<file path="config.mk">
export PLATFORM = asap7
export DESIGN_NAME = cpu_cmd_sequencer_flat
export DESIGN_NICKNAME = d
export VERILOG_FILES = /design/src/rtl/cpu_cmd_sequencer_if.sv /design/src/rtl/cpu_cmd_sequencer.sv /design/src/flat_wrapper.sv
export SDC_FILE = /design/constraint.sdc
export NUM_CORES = 1
export LEC_CHECK = 0
export ABC_AREA = 1
export BUFFER_PORTS_ARGS = -buffer_cell BUFx2_ASAP7_75t_R
export CELL_PAD_IN_SITES_DETAIL_PLACEMENT = 0
export CELL_PAD_IN_SITES_GLOBAL_PLACEMENT = 1
export CORE_MARGIN = 2.5
export CORE_UTILIZATION = 49
export CORNER = WC
export DETAILED_ROUTE_END_ITERATION = 8
export PLACE_DENSITY = 0.89
export SETUP_SLACK_MARGIN = 15.0
export SLEW_MARGIN = 20
export SYNTH_ARGS = -nofsm -noshare
export SYNTH_HDL_FRONTEND = slang
export SYNTH_SLANG_ARGS = --single-unit
export TNS_END_PERCENT = 20
</file>
<file path="constraint.sdc">
# times in ps, capacitances in fF
create_clock -name clk -period 471 [get_ports clk]
set_input_delay 141.3 -clock clk [delete_from_list [all_inputs] [get_ports clk]]
set_output_delay 141.3 -clock clk [all_outputs]
set_load 0.5 [all_outputs]
</file>
<file path="src/rtl/cpu_cmd_sequencer_if.sv">
// Host-side command/result handshake bundle for cpu_cmd_sequencer.
// master = host, slave = sequencer.
interface cpu_cmd_sequencer_if;
  logic        cmd_valid;
  logic        cmd_ready;
  logic [17:0] cmd_word;
  logic        res_valid;
  logic        res_ready;
  logic [7:0]  res_data;
  logic        res_cout;

  modport master (
    output cmd_valid,
    output cmd_word,
    output res_ready,
    input  cmd_ready,
    input  res_valid,
    input  res_data,
    input  res_cout
  );

  modport slave (
    input  cmd_valid,
    input  cmd_word,
    input  res_ready,
    output cmd_ready,
    output res_valid,
    output res_data,
    output res_cout
  );
endinterface

</file>
<file path="src/rtl/cpu_cmd_sequencer.sv">
// Host command FIFO + issue FSM for the 8-bit regfile/ALU CPU core.
// Optional macro SEQ_CARRY_CHAIN_EN: chained ops take cin from last cout.
module cpu_cmd_sequencer #(
  parameter int FIFO_AW = 2,
  parameter int CNT_W   = 16
) (
  input  logic             clk,
  input  logic             rst,
  cpu_cmd_sequencer_if.slave host,
  output logic             cpu_ce,
  output logic             cpu_load,
  output logic [6:0]       cpu_opcode,
  output logic [7:0]       cpu_data_in,
  output logic             cpu_cin,
  input  logic [7:0]       cpu_data_out,
  input  logic             cpu_cout,
  output logic             busy,
  output logic [CNT_W-1:0] ops_done
);

  localparam int DEPTH = 1 << FIFO_AW;

  localparam logic [1:0] S_IDLE  = 2'd0;
  localparam logic [1:0] S_ISSUE = 2'd1;
  localparam logic [1:0] S_WAIT  = 2'd2;
  localparam logic [1:0] S_CAPT  = 2'd3;

  logic [1:0]       r_state;
  logic [17:0]      r_mem [DEPTH];
  logic [FIFO_AW:0] r_wptr;
  logic [FIFO_AW:0] r_rptr;
  logic [17:0]      r_issue;
  logic             r_res_valid;
  logic [7:0]       r_res_data;
  logic             r_res_cout;
  logic [CNT_W-1:0] r_ops;

  logic w_empty;
  logic w_full;
  logic w_push;
  logic w_pop;
  logic w_is_issue;
  logic w_cin;

  assign w_empty = (r_wptr == r_rptr);
  assign w_full  = (r_wptr[FIFO_AW] != r_rptr[FIFO_AW]) &&
                   (r_wptr[FIFO_AW-1:0] == r_rptr[FIFO_AW-1:0]);
  assign w_push  = host.cmd_valid && !w_full;
  // 1-deep result buffer: hold off issue while a result is unread
  assign w_pop   = (r_state == S_IDLE) && !w_empty && !r_res_valid;

  always_ff @(posedge clk) begin
    if (w_push) begin
      r_mem[r_wptr[FIFO_AW-1:0]] <= host.cmd_word;
    end
  end

  always_ff @(posedge clk or negedge rst) begin
    if (!rst) begin
      r_wptr <= '0;
      r_rptr <= '0;
    end else begin
      if (w_push) r_wptr <= r_wptr + 1'b1;
      if (w_pop)  r_rptr <= r_rptr + 1'b1;
    end
  end

  always_ff @(posedge clk or negedge rst) begin
    if (!rst) begin
      r_state <= S_IDLE;
      r_issue <= '0;
    end else begin
      unique case (r_state)
        S_IDLE: begin
          if (w_pop) begin
            r_issue <= r_mem[r_rptr[FIFO_AW-1:0]];
            r_state <= S_ISSUE;
          end
        end
        S_ISSUE: r_state <= r_issue[16] ? S_IDLE : S_WAIT;
        S_WAIT:  r_state <= S_CAPT;
        S_CAPT:  r_state <= S_IDLE;
      endcase
    end
  end

  always_ff @(posedge clk or negedge rst) begin
    if (!rst) begin
      r_res_valid <= 1'b0;
      r_res_data  <= '0;
      r_res_cout  <= 1'b0;
      r_ops       <= '0;
    end else if (r_state == S_CAPT) begin
      r_res_valid <= 1'b1;
      r_res_data  <= cpu_data_out;
      r_res_cout  <= cpu_cout;
      r_ops       <= r_ops + 1'b1;
    end else if (r_res_valid && host.res_ready) begin
      r_res_valid <= 1'b0;
    end
  end

`ifdef SEQ_CARRY_CHAIN_EN
  logic r_carry;

  always_ff @(posedge clk or negedge rst) begin
    if (!rst) begin
      r_carry <= 1'b0;
    end else if (r_state == S_CAPT) begin
      r_carry <= cpu_cout;
    end
  end

  assign w_cin = (r_issue[17] && !r_issue[16]) ? r_carry : r_issue[0];
`else
  logic w_unused_chain;

  assign w_unused_chain = r_issue[17];
  assign w_cin          = r_issue[0];
`endif

  assign w_is_issue = (r_state == S_ISSUE);

  assign cpu_ce      = w_is_issue;
  assign cpu_load    = w_is_issue && r_issue[16];
  assign cpu_opcode  = w_is_issue ? r_issue[15:9] : 7'd0;
  assign cpu_data_in = w_is_issue ? r_issue[8:1] : 8'd0;
  assign cpu_cin     = w_is_issue && w_cin;

  assign host.cmd_ready = !w_full;
  assign host.res_valid = r_res_valid;
  assign host.res_data  = r_res_data;
  assign host.res_cout  = r_res_cout;

  assign busy     = (r_state != S_IDLE) || !w_empty;
  assign ops_done = r_ops;

endmodule

</file>
<file path="src/flat_wrapper.sv">
// flat-port wrapper written by rule: the top's interface ports become plain ports
module cpu_cmd_sequencer_flat 
#(
  parameter int FIFO_AW = 2,
  parameter int CNT_W   = 16
)
  (clk, rst, cpu_ce, cpu_load, cpu_opcode, cpu_data_in, cpu_cin, cpu_data_out, cpu_cout, busy, ops_done, host_cmd_valid, host_cmd_word, host_res_ready, host_cmd_ready, host_res_valid, host_res_data, host_res_cout);
  cpu_cmd_sequencer_if host_i ();
  input  logic clk;
  input  logic rst;
  output logic cpu_ce;
  output logic cpu_load;
  output logic [6:0] cpu_opcode;
  output logic [7:0] cpu_data_in;
  output logic cpu_cin;
  input  logic [7:0] cpu_data_out;
  input  logic cpu_cout;
  output logic busy;
  output logic [CNT_W-1:0] ops_done;
  input wire logic [$bits(host_i.cmd_valid)-1:0] host_cmd_valid;
  input wire logic [$bits(host_i.cmd_word)-1:0] host_cmd_word;
  input wire logic [$bits(host_i.res_ready)-1:0] host_res_ready;
  output wire logic [$bits(host_i.cmd_ready)-1:0] host_cmd_ready;
  output wire logic [$bits(host_i.res_valid)-1:0] host_res_valid;
  output wire logic [$bits(host_i.res_data)-1:0] host_res_data;
  output wire logic [$bits(host_i.res_cout)-1:0] host_res_cout;
  assign host_i.cmd_valid = host_cmd_valid;
  assign host_i.cmd_word = host_cmd_word;
  assign host_i.res_ready = host_res_ready;
  assign host_cmd_ready = host_i.cmd_ready;
  assign host_res_valid = host_i.res_valid;
  assign host_res_data = host_i.res_data;
  assign host_res_cout = host_i.res_cout;
  cpu_cmd_sequencer #(.FIFO_AW(FIFO_AW), .CNT_W(CNT_W)) u_core (.clk(clk), .rst(rst), .host(host_i), .cpu_ce(cpu_ce), .cpu_load(cpu_load), .cpu_opcode(cpu_opcode), .cpu_data_in(cpu_data_in), .cpu_cin(cpu_cin), .cpu_data_out(cpu_data_out), .cpu_cout(cpu_cout), .busy(busy), .ops_done(ops_done));
endmodule
</file>
==> impl_metrics.yaml, run 1 <==
timing:
  grt_setup_unrepaired: "true"
  relSlewSlack: 0.541
  hold_viol_final: 0
  finalWorstSetupSlack_ps: -49.2
  fmax_mhz: 1920
  slew_violations: 0
  finalCriticalPeriod_ps: 520
  finClkSkew_ps: 7.27
  period_share: 1.10
  finalSetupViolations: 20
  finalSetupTns_ps: -626
  worstMarginPinSlew_ps: 147
logic_synthesis:
  synth-simple-area-share: 0.316
  synth_area_leaders: "DFFHQNx1 (19%), DFFASRHQNx1 (18%), NAND3x2 (8.2%)"
  synth_comb_area_leader: "simple AND/OR/NAND/NOR gates"
  synth_ff_type: "DFFHQNx1"
  synth_top_cell_by_area: "DFFHQNx1"
  synth_seq_cells: 119
  synth-compound-area-share: 0.169
  synth.avg_cell_area_um2: 0.146
  yosysWarnings: 1
  synthCells: 731
  synth_fa_ha_area_frac: 0
  ys_types: 32
  syn_area_um2: 107
  ys_seq_area_frac: 0.366
  async_reset_ff_frac: 0.429
  synth_top_area_frac: 0.185
  synthXorXnorAreaFrac: 0.0290
critical_path:
  cp.arrival_ps: 379
  cp_cell_sequence: "XNOR2x1, NAND2x1, OR3x1, BUFx3"
  critical_path_depth: 4
  required_ps: 330
  worstSetupEndpointType: "primary output"
  rr_worst_depth: 8
  critPathKind: "flip-flop to primary output"
  regToRegSetupSlack_ps: 31
  critPathBufInv: 1
  critical_path.startpoint_type: "flip-flop"
  r2r_start: "u_core.r_rptr[0]"
  path_max_fanout: 3
  cp_top_family: "flip-flops"
  cp_slowest_stage_delay_ps: 108
  r2r-end: "u_core.r_issue[0]"
  worst_path_max_delay_cell: "DFFASRHQNx1"
floorplanning:
  start_util: 0.498
  core_um2: 215
  io_pins: 77
  die_w_um: 19.8
  num_rows: 54
  die_area_um2: 391
  die_h_um: 19.8
cts:
  cts.root.buffer_cell: "BUFx4"
  h-tree-depth: 4
  clock_sinks: 119
  clk_path_buf_depth: 2
  insertion_delay_ps: 122
  cts_tree: "done"
  clk_pin_slew_ps: 21
  numCtsBuffers: 17
job:
  maxCapViolCount: 0
pwr:
  p_leak_nw: 1180
  peakVddDrop_v: 0.00550
  pwr_density_cell_nw_per_um2: 13300
global_route:
  grt_max_degree: 35
  grt_pass1_vias: 5718
  grt_usage: 0.0585
  grt_first_pass_wirelength_um: 2940
  overflow: 0
detailed_routing:
  via_count: 6069
  wl_m2_um: 757
  wire_per_inst_um: 1.84
  ant_nets: 0
  drcViolationCount: 0
  vias_per_cell: 6.22
  drt-pass1-iter-count: 4
  dr_wl_m3_um: 832
  dr_wl_m4_um: 161
  wl_um: 1790
  drt-initial-drc-count: 130
place:
  portBuffers: 75
  gp_routability_congestion: 0.534
  dp_hpwl_um: 1370
hold_path:
  hold_path_end: "u_core.host.res_valid"
  hold_class: "input pin to flip-flop"
  hold_depth: 2
  hold_start: "host_res_ready"
layout:
  diodes: 0
  fin_nets: 886
  drive_above_1_share: 0.335
  utilization: 0.561
  syn_to_final_growth_pct: 12.7
status:
  failed_checks: "negative setup slack"
  status: "finished, violations left"
metal layers:
layer	global-route usage	up-vias	part of all wire
M1	-	2448	-
M2	0.140	3328	0.42
M3	0.109	250	0.46
M4	0.0200	43	0.090
M5	0.0164	0	0.022
M6	0	0	0
M7	0	-	0
what timing repair did:
item / CTS / global route
setup buffers: 6 / 0
setup endpoints to repair: 20 / 22
pin swaps: 4 / 1
gates resized for setup: 10 / 10
hold buffers: 0 / 0
cells by family (layout without fill, tap and decap cells):
| family | Yosys count | count (layout) |
|---|---|---|
| buffers and inverters | 187 | 274 |
| AND/OR/NAND/NOR | 243 | 243 |
| XOR/XNOR | 19 | 19 |
| other | 1 | 51 |
| flip-flops | 119 | 119 |
| AO/OA/AOI/OAI | 162 | 162 |
metrics by stage:
stage	instances	worst slack, ps	hold slack [ps]	total power, mW	instance area [um2]
global route	976	-65.0	22.0	1.67	121
floorplan	781	66.6	87.4	1.24	109
finish	976	-49.2	30.7	1.60	121
detailed placement	938	33.8	92.7	1.32	114
global placement	938	36.1	91.8	1.31	114
CTS	976	-52.1	27.0	1.61	120
placed cells by master (no fill, tap or decap), types with 6 or more instances in the layout:
cell	instances
DFFASRHQNx1	51
AOI21x1	26
NAND3x1	40
NAND2x2	53
AND3x1	20
NOR2x1	38
DFFHQNx1	68
BUFx10	17
NAND2x1	28
NAND3x2	30
OAI21x1	74
AND2x2	26
AO21x1	43
INVx2	6
NOR2x2	7
BUFx3	26
BUFx2	82
AOI22x1	17
INVx1	116
XOR2x2	13
TIEHIx1	51
how the worst max path moves through the flow:
| stage | startpoint | end | slack [ps] |
|---|---|---|---|
| 2_1_floorplan | u_core.r_state[0] | cpu_data_in[3] | 67 |
| 3_3_place_gp | u_core.r_rptr[0] | u_core.r_mem[1][5] | 36 |
| 3_5_place_dp | u_core.r_rptr[0] | u_core.r_mem[1][5] | 34 |
| 4_1_cts | u_core.r_rptr[0] | busy | -52 |
| 5_1_grt | u_core.r_wptr[0] | busy | -65 |
| 6_report | u_core.r_wptr[0] | busy | -49 |
power by group:
part           internal (mW)  switching (mW)
clock                  0.194          0.0950
sequential             0.412          0.0496
combinational          0.342           0.511
total                  0.948           0.656
synth_stat cells, drive strengths merged (20+ instances only):
master     number
INV           126
NAND2          81
OAI21          74
NAND3          70
DFFHQN         68
BUF            61
DFFASRHQN      51
NOR2           45
AO21           43
AND2           26
AOI21          26
AND3           20
registers in the layout (all words and copies together), names as in the netlist:
| signal | cells |
|---|---|
| u_core.r_mem | 68 |
| u_core.r_issue | 17 |
| u_core.r_wptr | 3 |
| u_core.host.res_valid | 1 |
| u_core.r_rptr | 3 |
| u_core.r_state | 2 |
| u_core.ops_done | 16 |
| u_core.host.res_data | 8 |
| u_core.host.res_cout | 1 |
final cells by class:
type                    count  area [um2]
tie cells                  51        2.23
inverters                 126        5.82
repair buffers            116        9.42
clock buffers              28        5.60
well taps                 108        3.15
clock inverters             4       0.262
flip-flops and latches    119        39.2
multi-input cells         424        55.0
fillers                  1069        94.3
Power figures use the tool's default switching activity.
==> run 2, diff against run 1 <==
Settings changed: BUFFER_PORTS_ARGS -buffer_cell BUFx2_ASAP7_75t_R to not set, CORE_UTILIZATION 49 to 52, DONT_BUFFER_PORTS set to 1.
==> run 2 against run 1 <==
  * The run still ends with negative setup slack unresolved
  * Worst hold slack got worse by 6.4 ps
  * Total power decreased by 3.6%
  * Die area decreased by 4.3%
  * Sequential cell count unchanged
  * Critical path type unchanged
  * Largest power group unchanged
==> impl_metrics.yaml, run 2 (same netlist as run 1, synthesis figures left out) <==
layout:
  multi_input_area_um2: 55.1
  final_common_cell: "INVx1"
  fin_nets: 803
  diodes: 0
  fillers: 952
  regArea_um2: 39.2
  syn_to_final_growth_pct: 6.68
  largest_register_ffs: 68
  final_cell_mix: "INVx1 (116), OAI21x1 (74), DFFHQNx1 (68), NAND2x2 (53)"
  utilization: 0.569
  drive_above_1_share: 0.266
pwr:
  power.total_mw: 1.55
  p_seq_frac: 0.300
  sw_frac_of_total: 0.419
  switchingPower_mw: 0.648
  p_int_mw: 0.898
  clock_power_share: 0.174
  pwr_density_cell_nw_per_um2: 13500
  p_leak_nw: 1060
  peakVddDrop_v: 0.00463
  comb_power_share: 0.525
place:
  portBuffers: 0
  gp_routability_congestion: 0.545
  dp_hpwl_um: 1390
  place_ws_ps: 31.0
cts:
  h-tree-depth: 4
  cts_tree: "done"
  cts.root.buffer_cell: "BUFx4"
  insertion_delay_ps: 122
  clk_pin_slew_ps: 22
  clk_path_buf_depth: 2
  numCtsBuffers: 17
  clock_sinks: 119
global_route:
  overflow: 0
  grt_first_pass_wirelength_um: 3000
  grt_usage: 0.0634
  grt_max_degree: 52
  grt_pass1_vias: 5685
timing:
  relSlewSlack: 0.476
  slew_violations: 0
  grt_setup_unrepaired: "true"
  hold-worst-slack_ps: 24.3
  hold_viol_final: 0
  finalSetupTns_ps: -256
  period_share: 1.06
  finalWorstSetupSlack_ps: -26.5
  finClkSkew_ps: 8.64
  worstMarginPinSlew_ps: 168
  finalSetupViolations: 19
  fmax_mhz: 2010
  finalCriticalPeriod_ps: 497
critical_path:
  cp.arrival_ps: 356
  rr_worst_depth: 6
  required_ps: 330
  critPathKind: "flip-flop to primary output"
  path_max_fanout: 4
  r2r_start: "u_core.r_rptr[0]"
  worstSetupEndpointType: "primary output"
  crit_path_start: "u_core.r_rptr[0]"
  critical_path.startpoint_type: "flip-flop"
floorplanning:
  io_pins: 77
  die_area_um2: 374
  core_um2: 201
  num_rows: 52
  die_w_um: 19.3
  die_h_um: 19.3
  start_util: 0.533
detailed_routing:
  drt-initial-drc-count: 163
  vias_per_cell: 6.67
  drt-pass1-iter-count: 3
  wl_um: 1880
  drcViolationCount: 0
  via_count: 5933
  ant_nets: 0
  wire_per_inst_um: 2.11
hold_path:
  hold_start: "cpu_data_out[1]"
  hold_depth: 1
  hold_class: "input pin to flip-flop"
status:
  failed_checks: "negative setup slack"
  status: "finished, violations left"
job:
  maxCapViolCount: 0
run 2: changes by cell type in the layout (fill, tap and decap cells not counted), sizes merged:
cell | previous run | this run
BUF | 144 | 61
run 2: timing repair:
| action | CTS | global route |
|---|---|---|
| pin swaps | 1 | 2 |
| hold buffers | 1 | 1 |
| setup buffers | 2 | 0 |
| setup endpoints to repair | 20 | 26 |
| hold endpoints to repair | 51 | 1 |
run 2: metrics by stage:
step,std cells,instance area (um2)
floorplan,781,109
global placement,853,108
detailed placement,853,108
CTS,888,114
global route,889,114
finish,889,114
run 2: cell type report:
type | instances | share of cell area
repair buffers | 33 | 0.0300
tie cells | 51 | 0.0195
well taps | 104 | 0.0265
clock buffers | 28 | 0.0453
clock inverters | 4 | 0.00255
flip-flops and latches | 119 | 0.343
inverters | 126 | 0.0511
multi-input cells | 424 | 0.482
run 2: per-layer routing:
| layer | part of all wire | wire length (um) | GRT usage | vias up |
|---|---|---|---|---|
| M1 | - | - | - | 2286 |
| M2 | 0.39 | 727 | 0.144 | 3335 |
| M3 | 0.47 | 889 | 0.123 | 276 |
| M4 | 0.12 | 229 | 0.0284 | 36 |
| M5 | 0.017 | 31 | 0.0133 | 0 |
| M6 | 0 | 0 | 0 | 0 |
| M7 | 0 | 0 | 0 | - |
run 2: worst paths after layout:
kind                                      endpoint  slack, ps
max in group asynchronous       u_core.r_issue[10]        392
max                                           busy        -26
min reg2reg                     u_core.ops_done[3]         91
max reg2reg                      u_core.r_issue[5]         25
min                        u_core.host.res_data[1]         24
min in group asynchronous  u_core.host.res_data[5]         25
run 2: power groups by stage:
stage / Sequential (mW) / Clock (mW) / Combinational (mW)
after global routing: 0.471 / 0.281 / 0.860
after CTS: 0.465 / 0.272 / 0.818
after global placement: 0.470 / 0 / 0.794
after floorplan: 0.463 / 0 / 0.778
final: 0.464 / 0.270 / 0.813
after detailed placement: 0.473 / 0 / 0.808
run 2: worst max-delay path, stage by stage, from the launching register on:
cell         delay [ps]
DFFASRHQNx1         115
XNOR2x1              46
NAND2x1              23
OR3x1                50
==> run 3, diff against run 2 <==
Settings changed: CORE_ASPECT_RATIO set to 0.9.
==> run 3 against run 2 <==
  * Global-route usage up 0.20 points
  * Largest power group unchanged
  * Via count up 2.6%
  * Fmax up 0.77%
  * The run still ends with negative setup slack unresolved
  * Count of clock-buffer cells in the layout fell by 1
  * Critical path depth increased by 1
  * Sequential cell count did not move
  * Largest cell class unchanged
  * Critical endpoint unchanged
  * Clock skew fell by 0.68 ps
==> impl_metrics.yaml, run 3 (same netlist as run 1, synthesis figures left out) <==
timing:
  finClkSkew_ps: 7.96
  slew_violations: 0
  hold-worst-slack_ps: 25.0
  hold_viol_final: 0
  finalSetupViolations: 17
  period_share: 1.05
  finalWorstSetupSlack_ps: -22.7
  relSlewSlack: 0.443
  grt_setup_unrepaired: "true"
  worstMarginPinSlew_ps: 178
  fmax_mhz: 2030
  finalSetupTns_ps: -108
  finalCriticalPeriod_ps: 494
hold_path:
  hold_class: "input pin to async pin"
layout:
  fillers: 938
  final_cells: 897
  largest_register_ffs: 68
  diodes: 0
  drive_above_1_share: 0.287
  utilization: 0.583
  final_common_cell: "INVx1"
  fin_nets: 817
  syn_to_final_growth_pct: 8.46
  final_cell_mix: "INVx1 (114), OAI21x1 (74), DFFHQNx1 (68), NAND2x2 (53)"
  final_area_um2: 116
critical_path:
  required_ps: 330
  critPathKind: "flip-flop to primary output"
  critical_path.startpoint_type: "flip-flop"
  cp.arrival_ps: 352
  worstSetupEndpointType: "primary output"
  path_max_fanout: 2
floorplanning:
  die_area_um2: 375
  start_util: 0.537
  io_pins: 77
  die_w_um: 20.1
  die_h_um: 18.6
  num_rows: 49
  core_um2: 199
global_route:
  grt_first_pass_wirelength_um: 3120
  grt_usage: 0.0654
  grt_pass1_vias: 5724
  grt_max_degree: 52
  overflow: 0
pwr:
  p_leak_nw: 1100
  switchingPower_mw: 0.666
  p_seq_frac: 0.294
  p_int_mw: 0.906
  comb_power_share: 0.540
  pwr_density_cell_nw_per_um2: 13500
  sw_frac_of_total: 0.424
  peakVddDrop_v: 0.00517
  clock_power_share: 0.166
cts:
  clk_pin_slew_ps: 21
  insertion_delay_ps: 123
  cts.root.buffer_cell: "BUFx4"
  clk_path_buf_depth: 2
  h-tree-depth: 4
  numCtsBuffers: 17
  cts_tree: "done"
  clock_sinks: 119
status:
  failed_checks: "negative setup slack"
  status: "finished, violations left"
detailed_routing:
  drt-pass1-iter-count: 4
  wl_um: 1990
  vias_per_cell: 6.79
  wire_per_inst_um: 2.22
  drt-initial-drc-count: 188
  ant_nets: 0
  via_count: 6090
  drcViolationCount: 0
place:
  portBuffers: 0
  dpl.cell_count: 855
  gp_routability_congestion: 0.538
  dpl_cell_area_um2: 109
  dp_hpwl_um: 1420
job:
  maxCapViolCount: 0
==> run 3: layout make-up <==
class                   count  area [um2]  share of cell area
clock buffers              27        4.87              0.0419
clock inverters             5       0.394             0.00339
inverters                 126        5.83              0.0502
multi-input cells         424        55.6               0.479
flip-flops and latches    119        39.2               0.337
well taps                  98        2.86              0.0246
tie cells                  51        2.23              0.0192
repair buffers             47        5.18              0.0446
==> run 3: power groups by stage <==
stage | logic, mW | clock network [mW] | registers (mW)
final | 0.850 | 0.262 | 0.462
after global placement | 0.816 | 0 | 0.468
after detailed placement | 0.831 | 0 | 0.471
after CTS | 0.849 | 0.263 | 0.463
after global routing | 0.897 | 0.273 | 0.467
after floorplan | 0.778 | 0 | 0.463
==> run 3: per-layer routing <==
layer / wire length, um / vias up / GRT usage / part of all wire
M7: 0 / - / 0 / 0
M6: 0 / 0 / 0 / 0
M5: 21 / 0 / 0.0106 / 0.011
M4: 266 / 28 / 0.0330 / 0.13
M3: 933 / 340 / 0.120 / 0.47
M2: 769 / 3406 / 0.156 / 0.39
M1: - / 2316 / - / -
==> run 3: worst paths after layout <==
kind | cells past startpoint | to | slack, ps | start
setup / recovery | 4 | busy | -23 | u_core.r_state[0]
hold / removal | 1 | u_core.host.res_data[0] | 25 | rst
setup reg to reg | 7 | u_core.r_issue[5] | 13 | u_core.r_rptr[0]
hold reg to reg | 1 | u_core.ops_done[1] | 91 | u_core.ops_done[1]
max in group asynchronous | 1 | u_core.r_issue[7] | 397 | rst
min in group clk | 1 | u_core.host.res_data[4] | 25 | cpu_data_out[4]
==> run 3: metrics by stage <==
step                power [mW]  setup slack (ps)
floorplan                 1.24              66.6
global placement          1.28              40.4
detailed placement        1.30              36.9
CTS                       1.57             -24.6
global route              1.64             -38.1
finish                    1.57             -22.7
==> run 3: timing repair <==
action	in CTS	in global routing
setup buffers	6	1
pin swaps	4	34
hold buffers	1	1
endpoints found under the setup margin	20	82
gates cloned	0	1
hold endpoints to repair	51	1
==> run 3: critical path, cell delays in order (launching register included) <==
cell and delay (ps):
DFFASRHQNx1 95, BUFx3 36, AND2x2 34, INVx2 13, OR3x1 50
